--- config.mk ---
export PLATFORM = asap7
export DESIGN_NAME = mii_rx_byte_packer
export DESIGN_NICKNAME = d
export VERILOG_FILES = /design/src/rtl/mii_rx_byte_packer.sv
export SDC_FILE = /design/constraint.sdc
export NUM_CORES = 1
export LEC_CHECK = 0
export ABC_AREA = 1
export BUFFER_PORTS_ARGS = -buffer_cell BUFx2_ASAP7_75t_R
export CAP_MARGIN = 20
export CELL_PAD_IN_SITES_DETAIL_PLACEMENT = 1
export CELL_PAD_IN_SITES_GLOBAL_PLACEMENT = 1
export CORE_UTILIZATION = 52
export CORNER = BC
export DETAILED_ROUTE_END_ITERATION = 10
export HOLD_SLACK_MARGIN = 15.0
export PLACE_DENSITY = 0.91
export SKIP_CTS_REPAIR_TIMING = 1
export SLEW_MARGIN = 20
export SYNTH_ARGS = -nofsm -noshare
export SYNTH_HDL_FRONTEND = slang
export SYNTH_SLANG_ARGS = --single-unit
--- constraint.sdc ---
# times in ps, capacitances in fF
create_clock -name clk -period 340 [get_ports clk]
set_clock_uncertainty 5 [all_clocks]
set_input_delay 51 -clock clk [delete_from_list [all_inputs] [get_ports clk]]
set_output_delay 51 -clock clk [all_outputs]
set_load 1 [all_outputs]
--- src/rtl/mii_rx_byte_packer.sv ---
// MII receive front end: strips preamble/SFD, packs nibbles into bytes for the bridge FIFO and reports per-frame status.
// Optional FCS checking is compiled in with `define RX_CRC_CHECK_EN.
module mii_rx_byte_packer #(
    parameter int MIN_LEN = 64,
    parameter int MAX_LEN = 1518,
    parameter int LEN_W   = 11
) (
    input  logic             clk,
    input  logic             rst_n,
    input  logic             mii_rx_dv,
    input  logic             mii_rx_er,
    input  logic [3:0]       mii_rxd,
    input  logic             fifo_full,
    output logic             fifo_write,
    output logic [7:0]       fifo_data,
    output logic             frame_done,
    output logic [LEN_W-1:0] frame_len,
    output logic             frame_err,
    output logic             overflow,
    output logic             crc_err
);

    typedef enum logic [2:0] {
        S_IDLE,
        S_PREAMBLE,
        S_DATA,
        S_DROP,
        S_DONE
    } state_t;

    localparam logic [LEN_W-1:0] MIN_LEN_C = LEN_W'(MIN_LEN);
    localparam logic [LEN_W-1:0] MAX_LEN_C = LEN_W'(MAX_LEN);

    // Reset asserts immediately but releases only after two rx clock edges.
    logic [1:0] rst_sync_q;
    logic       rst_int_n;

    always_ff @(posedge clk or negedge rst_n) begin
        if (!rst_n) rst_sync_q <= 2'b00;
        else        rst_sync_q <= {rst_sync_q[0], 1'b1};
    end

    assign rst_int_n = rst_sync_q[1];

    state_t           state_q;
    logic             phase_q;
    logic [3:0]       low_q;
    logic [LEN_W-1:0] len_q;
    logic [LEN_W-1:0] cnt_q;
    logic             giant_q;
    logic             rxer_q;
    logic             fifo_write_q;
    logic [7:0]       fifo_data_q;
    logic             frame_done_q;
    logic [LEN_W-1:0] frame_len_q;
    logic             frame_err_q;
    logic             overflow_q;
    logic             crc_err_q;

    logic             nib_ok;
    logic             crc_bad;
    logic             dribble;
    logic             frame_err_d;

    assign nib_ok = mii_rx_dv && !mii_rx_er;

`ifdef RX_CRC_CHECK_EN
    localparam logic [31:0] CRC_POLY    = 32'hEDB88320;
    localparam logic [31:0] CRC_INIT    = 32'hFFFFFFFF;
    localparam logic [31:0] CRC_RESIDUE = 32'hDEBB20E3;

    logic [31:0] crc_q;
    logic [31:0] crc_d;

    always_comb begin
        crc_d = crc_q ^ {28'd0, mii_rxd};
        for (int i = 0; i < 4; i++) begin
            crc_d = crc_d[0] ? ((crc_d >> 1) ^ CRC_POLY) : (crc_d >> 1);
        end
    end

    always_ff @(posedge clk or negedge rst_int_n) begin
        if (!rst_int_n)                    crc_q <= CRC_INIT;
        else if (state_q == S_PREAMBLE)    crc_q <= CRC_INIT;
        else if (state_q == S_DATA && nib_ok) crc_q <= crc_d;
    end

    assign crc_bad = (crc_q != CRC_RESIDUE);
`else
    assign crc_bad = 1'b0;
`endif

    // A lone low nibble when rx_dv falls is dribble and counts as an error.
    assign dribble     = (state_q == S_DATA) && phase_q;
    assign frame_err_d = (len_q < MIN_LEN_C) | giant_q | rxer_q | overflow_q | dribble | crc_bad;

    always_ff @(posedge clk or negedge rst_int_n) begin
        if (!rst_int_n) begin
            state_q      <= S_IDLE;
            phase_q      <= 1'b0;
            low_q        <= 4'h0;
            len_q        <= '0;
            cnt_q        <= '0;
            giant_q      <= 1'b0;
            rxer_q       <= 1'b0;
            fifo_write_q <= 1'b0;
            fifo_data_q  <= 8'h00;
            frame_done_q <= 1'b0;
            frame_len_q  <= '0;
            frame_err_q  <= 1'b0;
            overflow_q   <= 1'b0;
            crc_err_q    <= 1'b0;
        end else begin
            fifo_write_q <= 1'b0;
            frame_done_q <= 1'b0;
            case (state_q)
                S_IDLE: begin
                    if (mii_rx_dv) begin
                        if (mii_rxd == 4'h5) begin
                            state_q <= S_PREAMBLE;
                        end else begin
                            state_q <= S_DROP;
                            phase_q <= 1'b0;
                            len_q   <= '0;
                            cnt_q   <= '0;
                            giant_q <= 1'b0;
                            rxer_q  <= 1'b0;
                        end
                    end
                end
                S_PREAMBLE: begin
                    if (!nib_ok) begin
                        state_q <= S_IDLE;
                    end else if (mii_rxd == 4'hD) begin
                        state_q    <= S_DATA;
                        overflow_q <= 1'b0;
                        phase_q    <= 1'b0;
                        len_q      <= '0;
                        cnt_q      <= '0;
                        giant_q    <= 1'b0;
                        rxer_q     <= 1'b0;
                    end else if (mii_rxd != 4'h5) begin
                        state_q <= S_IDLE;
                    end
                end
                S_DATA: begin
                    if (!mii_rx_dv) begin
                        state_q      <= S_DONE;
                        frame_done_q <= 1'b1;
                        frame_len_q  <= len_q;
                        frame_err_q  <= frame_err_d;
                        crc_err_q    <= crc_bad;
                    end else if (mii_rx_er) begin
                        rxer_q  <= 1'b1;
                        state_q <= S_DROP;
                    end else if (!phase_q) begin
                        low_q   <= mii_rxd;
                        phase_q <= 1'b1;
                    end else begin
                        phase_q <= 1'b0;
                        if (cnt_q == MAX_LEN_C) begin
                            giant_q <= 1'b1;
                            state_q <= S_DROP;
                        end else begin
                            cnt_q <= cnt_q + 1'b1;
                            if (fifo_full) begin
                                overflow_q <= 1'b1;
                            end else begin
                                fifo_write_q <= 1'b1;
                                fifo_data_q  <= {mii_rxd, low_q};
                                len_q        <= len_q + 1'b1;
                            end
                        end
                    end
                end
                S_DROP: begin
                    if (!mii_rx_dv) begin
                        state_q      <= S_DONE;
                        frame_done_q <= 1'b1;
                        frame_len_q  <= len_q;
                        frame_err_q  <= frame_err_d;
                        crc_err_q    <= crc_bad;
                    end
                end
                S_DONE: begin
                    state_q <= S_IDLE;
                end
                default: begin
                    state_q <= S_IDLE;
                end
            endcase
        end
    end

    assign fifo_write = fifo_write_q;
    assign fifo_data  = fifo_data_q;
    assign frame_done = frame_done_q;
    assign frame_len  = frame_len_q;
    assign frame_err  = frame_err_q;
    assign overflow   = overflow_q;
    assign crc_err    = crc_err_q;

endmodule

==> impl_metrics.py, run 1 <==
metrics = {
    "placement": {
        "dp.cells": 539,
        "portBuffers": 31,
        "place_area_sq_um": 57.24,
        "dpl_worst_slack_ps": 81.95,
        "dp_hpwl_um": 760.6,
        "gp_congestion": 0.5258,
    },
    "job": {
        "cap_violations": 0,
    },
    "route": {
        "drtAntennaViolNets": 0,
        "wl_per_cell_um": 1.821,
        "via_per_inst": 6.336,
        "drtIter0Drc": 96,
        "drt-total-wl_um": 1025,
        "drc": 0,
        "vias": 3567,
        "first_pass_iters": 2,
    },
    "logic_synthesis": {
        "ys_types": 33,
        "synthesis.area_sq_um": 51.22,
        "ys_warn_count": 1,
        "synth_top_area_cell": "DFFASRHQNx1",
        "ys_ff_latch": 57,
        "netlist_instances": 389,
        "synthTopCellsByArea": "DFFASRHQNx1 (42%), OAI21x1 (9.8%), NAND2x1 (7.3%)",
        "yosysSeqAreaShare": 0.4219,
        "synth_top_area_share": 0.4219,
        "avgSynthCellArea_sq_um": 0.1317,
    },
    "clocking": {
        "clk_path_buf_depth": 2,
        "cts_buffers": 9,
        "htree_levels": 3,
        "clock_sinks": 57,
        "clk_latency_ps": 46,
        "clkTransAtPathRegs_ps": 27,
        "root_buffer": "BUFx2",
        "cts_tree": "done",
    },
    "layout": {
        "nets": 495,
        "regArea_sq_um": 21.61,
        "fillCellCount": 749,
        "layout.cells.non_filler": 563,
        "drive_gt1_frac": 0.2057,
        "finalInstanceArea_sq_um": 59.21,
        "multiInputGateArea_sq_um": 24.86,
        "syn2layout_area_growth_pct": 15.60,
        "utilization": 0.6164,
        "insertedDiodeCount": 0,
    },
    "run_status": {
        "status": "finished clean",
    },
    "sta": {
        "holdWs_ps": 21.81,
        "setup_slack_ps": 72.68,
        "tightest_slew_ps": 163.3,
        "drv_slew": 0,
        "fmax_mhz": 3741,
        "report.final.hold_viol_count": 0,
        "period_needed_ps": 267.3,
        "setup-violations-final": 0,
        "period_share": 0.7862,
        "finalSetupTns_ps": 0,
        "max_slew_margin": 0.4896,
        "rsz0062_at_grt": "false",
    },
    "floorplanning": {
        "coreArea_sq_um": 96.05,
        "rows": 36,
        "io_pins": 33,
        "dieArea_sq_um": 142.2,
        "start_util": 0.5332,
        "die_w_um": 11.92,
        "die_y_um": 11.92,
    },
    "power": {
        "finalPower_uw": 909.2,
        "max-vdd-ir-drop_mv": 5.087,
        "power.leakage_nw": 29.23,
        "power.density_nw_per_um2": 15360,
    },
    "critical_path": {
        "critPathKind": "register to register",
        "cp_slowest_cell": "DFFASRHQNx1",
        "critPathCaptureType": "register",
        "crit_path_start_kind": "register",
        "r2r_end": "len_q[2]",
        "worstRegToRegCells": 8,
        "worstPathMaxFanout": 11,
        "worst_ep_required_time_ps": 367,
        "rr_startpoint": "state_q[0]",
        "rrSetupSlack_ps": 73,
        "path_buf_inv": 1,
        "cp_cell_sequence": "NAND2x2, NOR2x2, INVx4, AO21x2, OAI21x1, NOR2x2, NAND2x1, NAND2x1",
        "max_stage_delay_ps": 62,
        "cp_data_arrival_time_ps": 294,
        "crit_family": "simple AND/OR/NAND/NOR gates",
    },
    "grt": {
        "grt_use_total": 0.09462,
        "grt_max_degree": 32,
        "grt_pass1_wl_um": 1688,
        "grt_overflow_total": 0,
        "grt_pass1_vias": 3533,
    },
    "hold_path": {
        "min_path_type": "primary input to async pin",
    },
}
[final cells by class]
type	instances	area share
inverters	75	0.05639
flip-flops and latches	57	0.3649
tie cells	59	0.04359
well taps	72	0.03546
multi-input cells	240	0.4198
repair buffers	44	0.05639
clock inverters	6	0.008372
clock buffers	10	0.01502
[cell usage in the layout (no fill, tap or decap)]
cell type,count
INVx4,3
DFFASRHQNx1,57
AND2x2,12
OAI21x1,43
OR3x1,1
AO21x2,2
TIEHIx1,58
OA211x2,1
NOR3x1,2
NOR2x1,35
NOR2x2,4
TIELOx1,1
AND3x1,19
XOR2x2,8
AND3x4,1
INVx2,1
AND4x1,2
NAND2x1,43
NAND2x2,2
OR5x1,1
NAND3x1,11
BUFx12,1
BUFx2,48
INVx3,3
AO21x1,31
BUFx3,4
BUFx6f,1
OA21x2,8
AND3x2,1
AOI21x1,6
OAI22x1,1
INVx1,73
OR4x1,5
INVx5,1
AOI22x1,1
[kinds of logic after synthesis]
group / Yosys count / share of synthesized area
AND/OR/NAND/NOR: 139 / 0.2679
flip-flops: 57 / 0.4219
AO/OA/AOI/OAI: 93 / 0.1924
other: 2 / 0.001708
buffers and inverters: 90 / 0.09109
XOR/XNOR: 8 / 0.02505
[power breakdown]
group	internal, mW	leakage [nW]	switching, mW
clock	0.0659	0.978	0.108
sequential	0.245	6.11	0.0443
combinational	0.142	22.1	0.303
[flip-flops by register name, summed over array words and instances, names as in the netlist, 2 cells and up]
name        flops
cnt_q          11
frame_len      11
len_q          11
fifo_data       8
low_q           4
state_q         3
rst_sync_q      2
[cell usage after synthesis]
cell type,count
INVx1,73
DFFASRHQNx1,57
NAND2x1,43
OAI21x1,43
NOR2x1,35
AO21x1,31
AND3x1,19
AND2x2,12
NAND3x1,11
BUFx2,9
OA21x2,8
XOR2x2,8
AOI21x1,6
OR4x1,5
NOR2x2,4
BUFx3,3
AND4x1,2
AO21x2,2
BUFx6f,2
NAND2x2,2
NOR3x1,2
AND3x2,1
AND3x4,1
AOI22x1,1
BUFx4f,1
INVx2,1
INVx4,1
OA211x2,1
OAI22x1,1
OR3x1,1
OR5x1,1
TIEHIx1,1
TIELOx1,1
[worst register-to-register path, delay by kind of cell, from the launching register on]
family          cells  stage delay (ps)
buf+inv             1               22
simple gates        5              116
flops               1               62
compound gates      2               49
[layer usage]
layer / routed length (um) / track usage / vias to the layer above
M1: - / - / 1361
M2: 378 / 0.2012 / 2036
M3: 548 / 0.2097 / 141
M4: 70 / 0.01995 / 29
M5: 28 / 0.02815 / 0
M6: 0 / 0 / 0
M7: 0 / 0 / -
[worst max-delay path by stage]
stage	slack, ps	startpoint	end	depth (start not counted)
floorplan	123	state_q[0]	len_q[1]	8
global placement	90	state_q[0]	len_q[5]	8
detailed placement	82	state_q[0]	len_q[2]	8
CTS	76	state_q[0]	len_q[2]	8
global route	65	state_q[0]	len_q[2]	8
finish	73	state_q[0]	len_q[2]	8
Note: power is estimated with default switching activity, not from simulation.
==> inputs of run 2 (changes only) <==
CORE_UTILIZATION = 44   (was 52)
PLACE_DENSITY = 0.83   (was 0.91)
clock period = 240 ps   (was 340 ps; I/O delays follow)
==> run 2 against run 1 <==
Net effect:
- final area rose by 2.4%
- power rose by 49%
- utilization fell by 8.1 points
- combinational power rose by 49%
- sequential power rose by 40%
- flip-flop and latch count did not move
- non-clock buffer count rose by 12
- register-to-register slack got worse by 60 ps
- sequential share of layout area fell by 0.84 points
- routed wire length fell by 2.2%
- maximum frequency rose by 18%
- die area rose by 15%
- highest routed layer unchanged
==> impl_metrics.py, run 2 (synthesized netlist as in run 1, its figures left out) <==
metrics = {
    "run_status": {
        "status": "finished clean",
    },
    "sta": {
        "fmax_mhz": 4399,
        "period_share": 0.9471,
        "report.final.hold_viol_count": 0,
        "rsz0062_at_grt": "false",
        "setup-violations-final": 0,
        "max_slew_margin": 0.6076,
        "tightest_slew_ps": 125.6,
        "period_needed_ps": 227.3,
        "drv_slew": 0,
        "finalSetupTns_ps": 0,
    },
    "route": {
        "vias": 3558,
        "via_per_inst": 6.124,
        "drc": 0,
        "drtAntennaViolNets": 0,
        "drt-total-wl_um": 1002,
        "first_pass_iters": 2,
        "wl_per_cell_um": 1.725,
        "drtIter0Drc": 44,
    },
    "power": {
        "power.density_nw_per_um2": 22340,
        "power.leakage_nw": 30.19,
        "max-vdd-ir-drop_mv": 9.729,
    },
    "grt": {
        "grt_pass1_vias": 3519,
        "grt_overflow_total": 0,
        "grt_use_total": 0.07863,
        "grt_pass1_wl_um": 1664,
        "grt_max_degree": 56,
    },
    "layout": {
        "syn2layout_area_growth_pct": 18.33,
        "finalInstanceArea_sq_um": 60.61,
        "fillCellCount": 833,
        "drive_gt1_frac": 0.2266,
        "multiInputGateArea_sq_um": 24.92,
        "most-common-layout-cells": "INVx1 (73), TIEHIx1 (58), DFFASRHQNx1 (57)",
        "insertedDiodeCount": 0,
        "final_common_cell": "INVx1",
        "nets": 507,
        "regArea_sq_um": 21.61,
    },
    "floorplanning": {
        "io_pins": 33,
        "dieArea_sq_um": 163.6,
        "die_y_um": 12.79,
        "rows": 39,
        "start_util": 0.4527,
        "coreArea_sq_um": 113.2,
        "die_w_um": 12.79,
    },
    "job": {
        "cap_violations": 0,
    },
    "placement": {
        "dp_hpwl_um": 736.3,
        "place_area_sq_um": 57.80,
        "portBuffers": 31,
        "gp_congestion": 0.5255,
    },
    "critical_path": {
        "worstPathMaxFanout": 10,
        "endpoint": "len_q[3]",
        "critPathKind": "register to register",
        "r2r_end": "len_q[3]",
        "cp_data_arrival_time_ps": 254,
        "worst_ep_required_time_ps": 267,
        "crit_path_start_kind": "register",
        "rrSetupSlack_ps": 13,
        "critPathCaptureType": "register",
        "rr_startpoint": "state_q[0]",
        "cp-startpoint": "state_q[0]",
        "worstRegToRegCells": 8,
    },
    "clocking": {
        "cts_buffers": 9,
        "clkTransAtPathRegs_ps": 16,
        "clk_path_buf_depth": 2,
        "root_buffer": "BUFx4",
        "cts_tree": "done",
        "htree_levels": 3,
        "clk_latency_ps": 46,
        "clock_sinks": 57,
    },
    "hold_path": {
        "min_path_type": "primary input to async pin",
    },
}
==> run 2: cell count changes in the layout (fill, tap and decap cells not counted), sizes merged <==
cell  previous run  this run
INV             81        79
BUF             54        68
==> run 2: cell type report <==
class,count,share of cell area
tie,59,0.04258
multi-input combinational,240,0.4111
inverter,75,0.05509
timing repair buffer,56,0.06976
tap,78,0.03753
sequential,57,0.3565
clock buffer,12,0.02213
clock inverter,4,0.005292
==> run 2: worst max-delay path, cell delays in order (launching register included) <==
cell and delay [ps]:
DFFASRHQNx1 60, NAND2x2 26, NOR2x2 23, INVx4 17, AO21x2 17, OAI21x1 13
NOR2x2 26, NAND2x1 12, NAND2x1 10
==> run 2: power by group <==
part,switching [mW],internal [mW]
registers,0.0559,0.349
logic,0.444,0.222
clock network,0.142,0.141
==> run 2: worst min-delay path by stage <==
stage,end,cells past startpoint
after detailed placement,rst_sync_q[1],1
after floorplan,rst_sync_q[0],0
after global routing,rst_sync_q[0],5
after global placement,rst_sync_q[1],1
final,rst_sync_q[0],5
after CTS,rst_sync_q[1],1
==> run 2: layer usage <==
| layer | GRT usage | vias up | wire [um] |
|---|---|---|---|
| M1 | - | 1385 | - |
| M2 | 0.1702 | 2000 | 372 |
| M3 | 0.1703 | 141 | 542 |
| M4 | 0.01967 | 32 | 65 |
| M5 | 0.02207 | 0 | 21 |
| M6 | 0 | 0 | 0 |
| M7 | 0 | - | 0 |
==> run 2: stage by stage <==
step	utilization	worst slack [ps]	std cells	total power, mW	hold WS [ps]
after floorplan	-	22.55	446	0.9740	14.10
after global placement	0.5108	11.43	550	1.057	24.43
after detailed placement	0.5108	5.809	550	1.069	24.44
after CTS	0.5254	0.8830	566	1.351	-25.42
after global routing	0.5356	4.286	581	1.408	20.12
final	0.5356	12.70	581	1.354	21.40
==> inputs of run 3 (changes only) <==
ABC_AREA = not set   (was 1)
BUFFER_PORTS_ARGS = -buffer_cell BUFx3_ASAP7_75t_R   (was -buffer_cell BUFx2_ASAP7_75t_R)
CORE_MARGIN = 3   (was not set)
CORE_UTILIZATION = 43   (was 44)
PLACE_DENSITY = 0.81   (was 0.83)
==> run 3 against run 2 <==
Net effect:
- synthesized area decreased by 13%
- power up 12%
- non-clock buffer count rose by 9
- largest power group unchanged
- highest routed layer unchanged
==> impl_metrics.py, run 3 <==
metrics = {
    "critical_path": {
        "critPathKind": "register to register",
        "critPathCaptureType": "register",
        "rrSetupSlack_ps": 4,
        "worstPathMaxFanout": 12,
        "crit_path_start_kind": "register",
        "cp_data_arrival_time_ps": 265,
        "worst_ep_required_time_ps": 268,
    },
    "layout": {
        "finalInstanceArea_sq_um": 55.05,
        "most-common-layout-cells": "INVx1 (62), TIEHIx1 (58), DFFASRHQNx1 (57)",
        "syn2layout_area_growth_pct": 24.05,
        "regArea_sq_um": 21.61,
        "insertedDiodeCount": 0,
        "fillCellCount": 716,
        "nets": 450,
        "drive_gt1_frac": 0.3386,
        "multiInputGateArea_sq_um": 18.79,
        "layout.cells.non_filler": 518,
        "final_common_cell": "INVx1",
    },
    "route": {
        "wl_per_cell_um": 1.797,
        "drt-total-wl_um": 931,
        "drtAntennaViolNets": 0,
        "vias": 3208,
        "drc": 0,
        "first_pass_iters": 3,
        "drtIter0Drc": 61,
        "via_per_inst": 6.193,
    },
    "floorplanning": {
        "die_w_um": 16.16,
        "dieArea_sq_um": 261.1,
        "rows": 36,
        "coreArea_sq_um": 98.15,
        "io_pins": 33,
        "die_y_um": 16.16,
        "start_util": 0.4522,
    },
    "clocking": {
        "clk_path_buf_depth": 2,
        "htree_levels": 3,
        "cts_tree": "done",
        "clk_latency_ps": 47,
        "root_buffer": "BUFx2",
        "clock_sinks": 57,
        "cts_buffers": 9,
        "clkTransAtPathRegs_ps": 26,
    },
    "sta": {
        "fmax_mhz": 4229,
        "drv_slew": 0,
        "period_needed_ps": 236.4,
        "report.final.hold_viol_count": 0,
        "tightest_slew_ps": 140.8,
        "holdWs_ps": 19.09,
        "rsz0062_at_grt": "false",
        "setup-violations-final": 0,
        "period_share": 0.9852,
        "max_slew_margin": 0.5601,
    },
    "placement": {
        "dp_hpwl_um": 679.6,
        "gp_congestion": 0.5033,
        "portBuffers": 31,
        "dp.cells": 485,
        "place_area_sq_um": 52.12,
    },
    "logic_synthesis": {
        "yosysSeqAreaShare": 0.4869,
        "synth.most_common_cell": "INVx1",
        "ys_types": 31,
        "synth_flop_cell": "DFFASRHQNx1",
        "synthTopCellsByArea": "DFFASRHQNx1 (49%), OA21x2 (6.4%), INVx1 (6.1%)",
        "ys_warn_count": 1,
        "avgSynthCellArea_sq_um": 0.1387,
        "synth_top_area_share": 0.4869,
        "synthesis.area_sq_um": 44.38,
        "synthArstFlopShare": 1.000,
        "netlist_instances": 320,
        "synth_top_area_cell": "DFFASRHQNx1",
        "ys_ff_latch": 57,
        "yosys-top-cells-count": "INVx1 (62), DFFASRHQNx1 (57), NAND2x1 (29)",
    },
    "hold_path": {
        "min_path_type": "primary input to register",
    },
    "grt": {
        "grt_overflow_total": 0,
        "grt_use_total": 0.04222,
        "grt_max_degree": 56,
        "grt_pass1_wl_um": 1462,
        "grt_pass1_vias": 3003,
    },
    "run_status": {
        "status": "finished clean",
    },
    "power": {
        "power.leakage_nw": 27.83,
        "power.density_nw_per_um2": 27430,
        "max-vdd-ir-drop_mv": 7.531,
    },
    "job": {
        "cap_violations": 0,
    },
}
[run 3: layout make-up]
| type | instances | area share |
|---|---|---|
| Timing Repair Buffer | 65 | 0.09984 |
| Clock buffer | 10 | 0.01615 |
| Clock inverter | 6 | 0.01430 |
| Tie cell | 59 | 0.04687 |
| Tap cell | 72 | 0.03814 |
| Multi-Input combinational cell | 186 | 0.3414 |
| Inverter | 63 | 0.05085 |
| Sequential cell | 57 | 0.3925 |
[run 3: critical path, cell delays in order, from the launching register on]
cell and delay, ps:
DFFASRHQNx1 54, OR4x1 35, OR3x4 36, OAI21x1 12, AO221x1 41, OR2x2 24
OA21x2 15
[run 3: final timing paths]
check | start | endpoint | cells past startpoint
max reg2reg | cnt_q[2] | len_q[0] | 6
max in group asynchronous | rst_sync_q[1] | cnt_q[1] | 2
max | cnt_q[2] | len_q[0] | 6
min | mii_rx_er | rxer_q | 5
min in group asynchronous | rst_n | rst_sync_q[0] | 6
min reg2reg | rst_sync_q[0] | rst_sync_q[1] | 1
[run 3: cell families after synthesis]
logic type,count (synthesis),share of synthesized area
and+or+nand+nor,103,0.2240
other,2,0.001971
buffers and inverters,75,0.08804
xor gates and xnor gates,2,0.007227
DFF,57,0.4869
AOI/OAI and AO/OA,81,0.1919
[run 3: metrics by stage]
step	setup WS [ps]	setup TNS, ps	power, mW	util
finish	3.555	0	1.510	0.5609
global route	0.06972	0	1.577	0.5609
CTS	-1.773	-3.214	1.517	0.5481
detailed placement	4.472	0	1.261	0.5310
global placement	6.983	0	1.251	0.5310
floorplan	10.77	0	1.070	-
[run 3: where the power goes]
| part | internal [mW] | switching, mW |
|---|---|---|
| Sequential | 0.460 | 0.0761 |
| Combinational | 0.353 | 0.362 |
| Clock | 0.0973 | 0.161 |
[run 3: routing by layer]
metal,part of all wire,wire (um),track usage,up-vias
M1,-,-,-,1244
M2,0.39,363,0.09043,1812
M3,0.50,465,0.08513,125
M4,0.078,73,0.01556,27
M5,0.030,28,0.01369,0
M6,0,0,0,0
M7,0,0,0,-
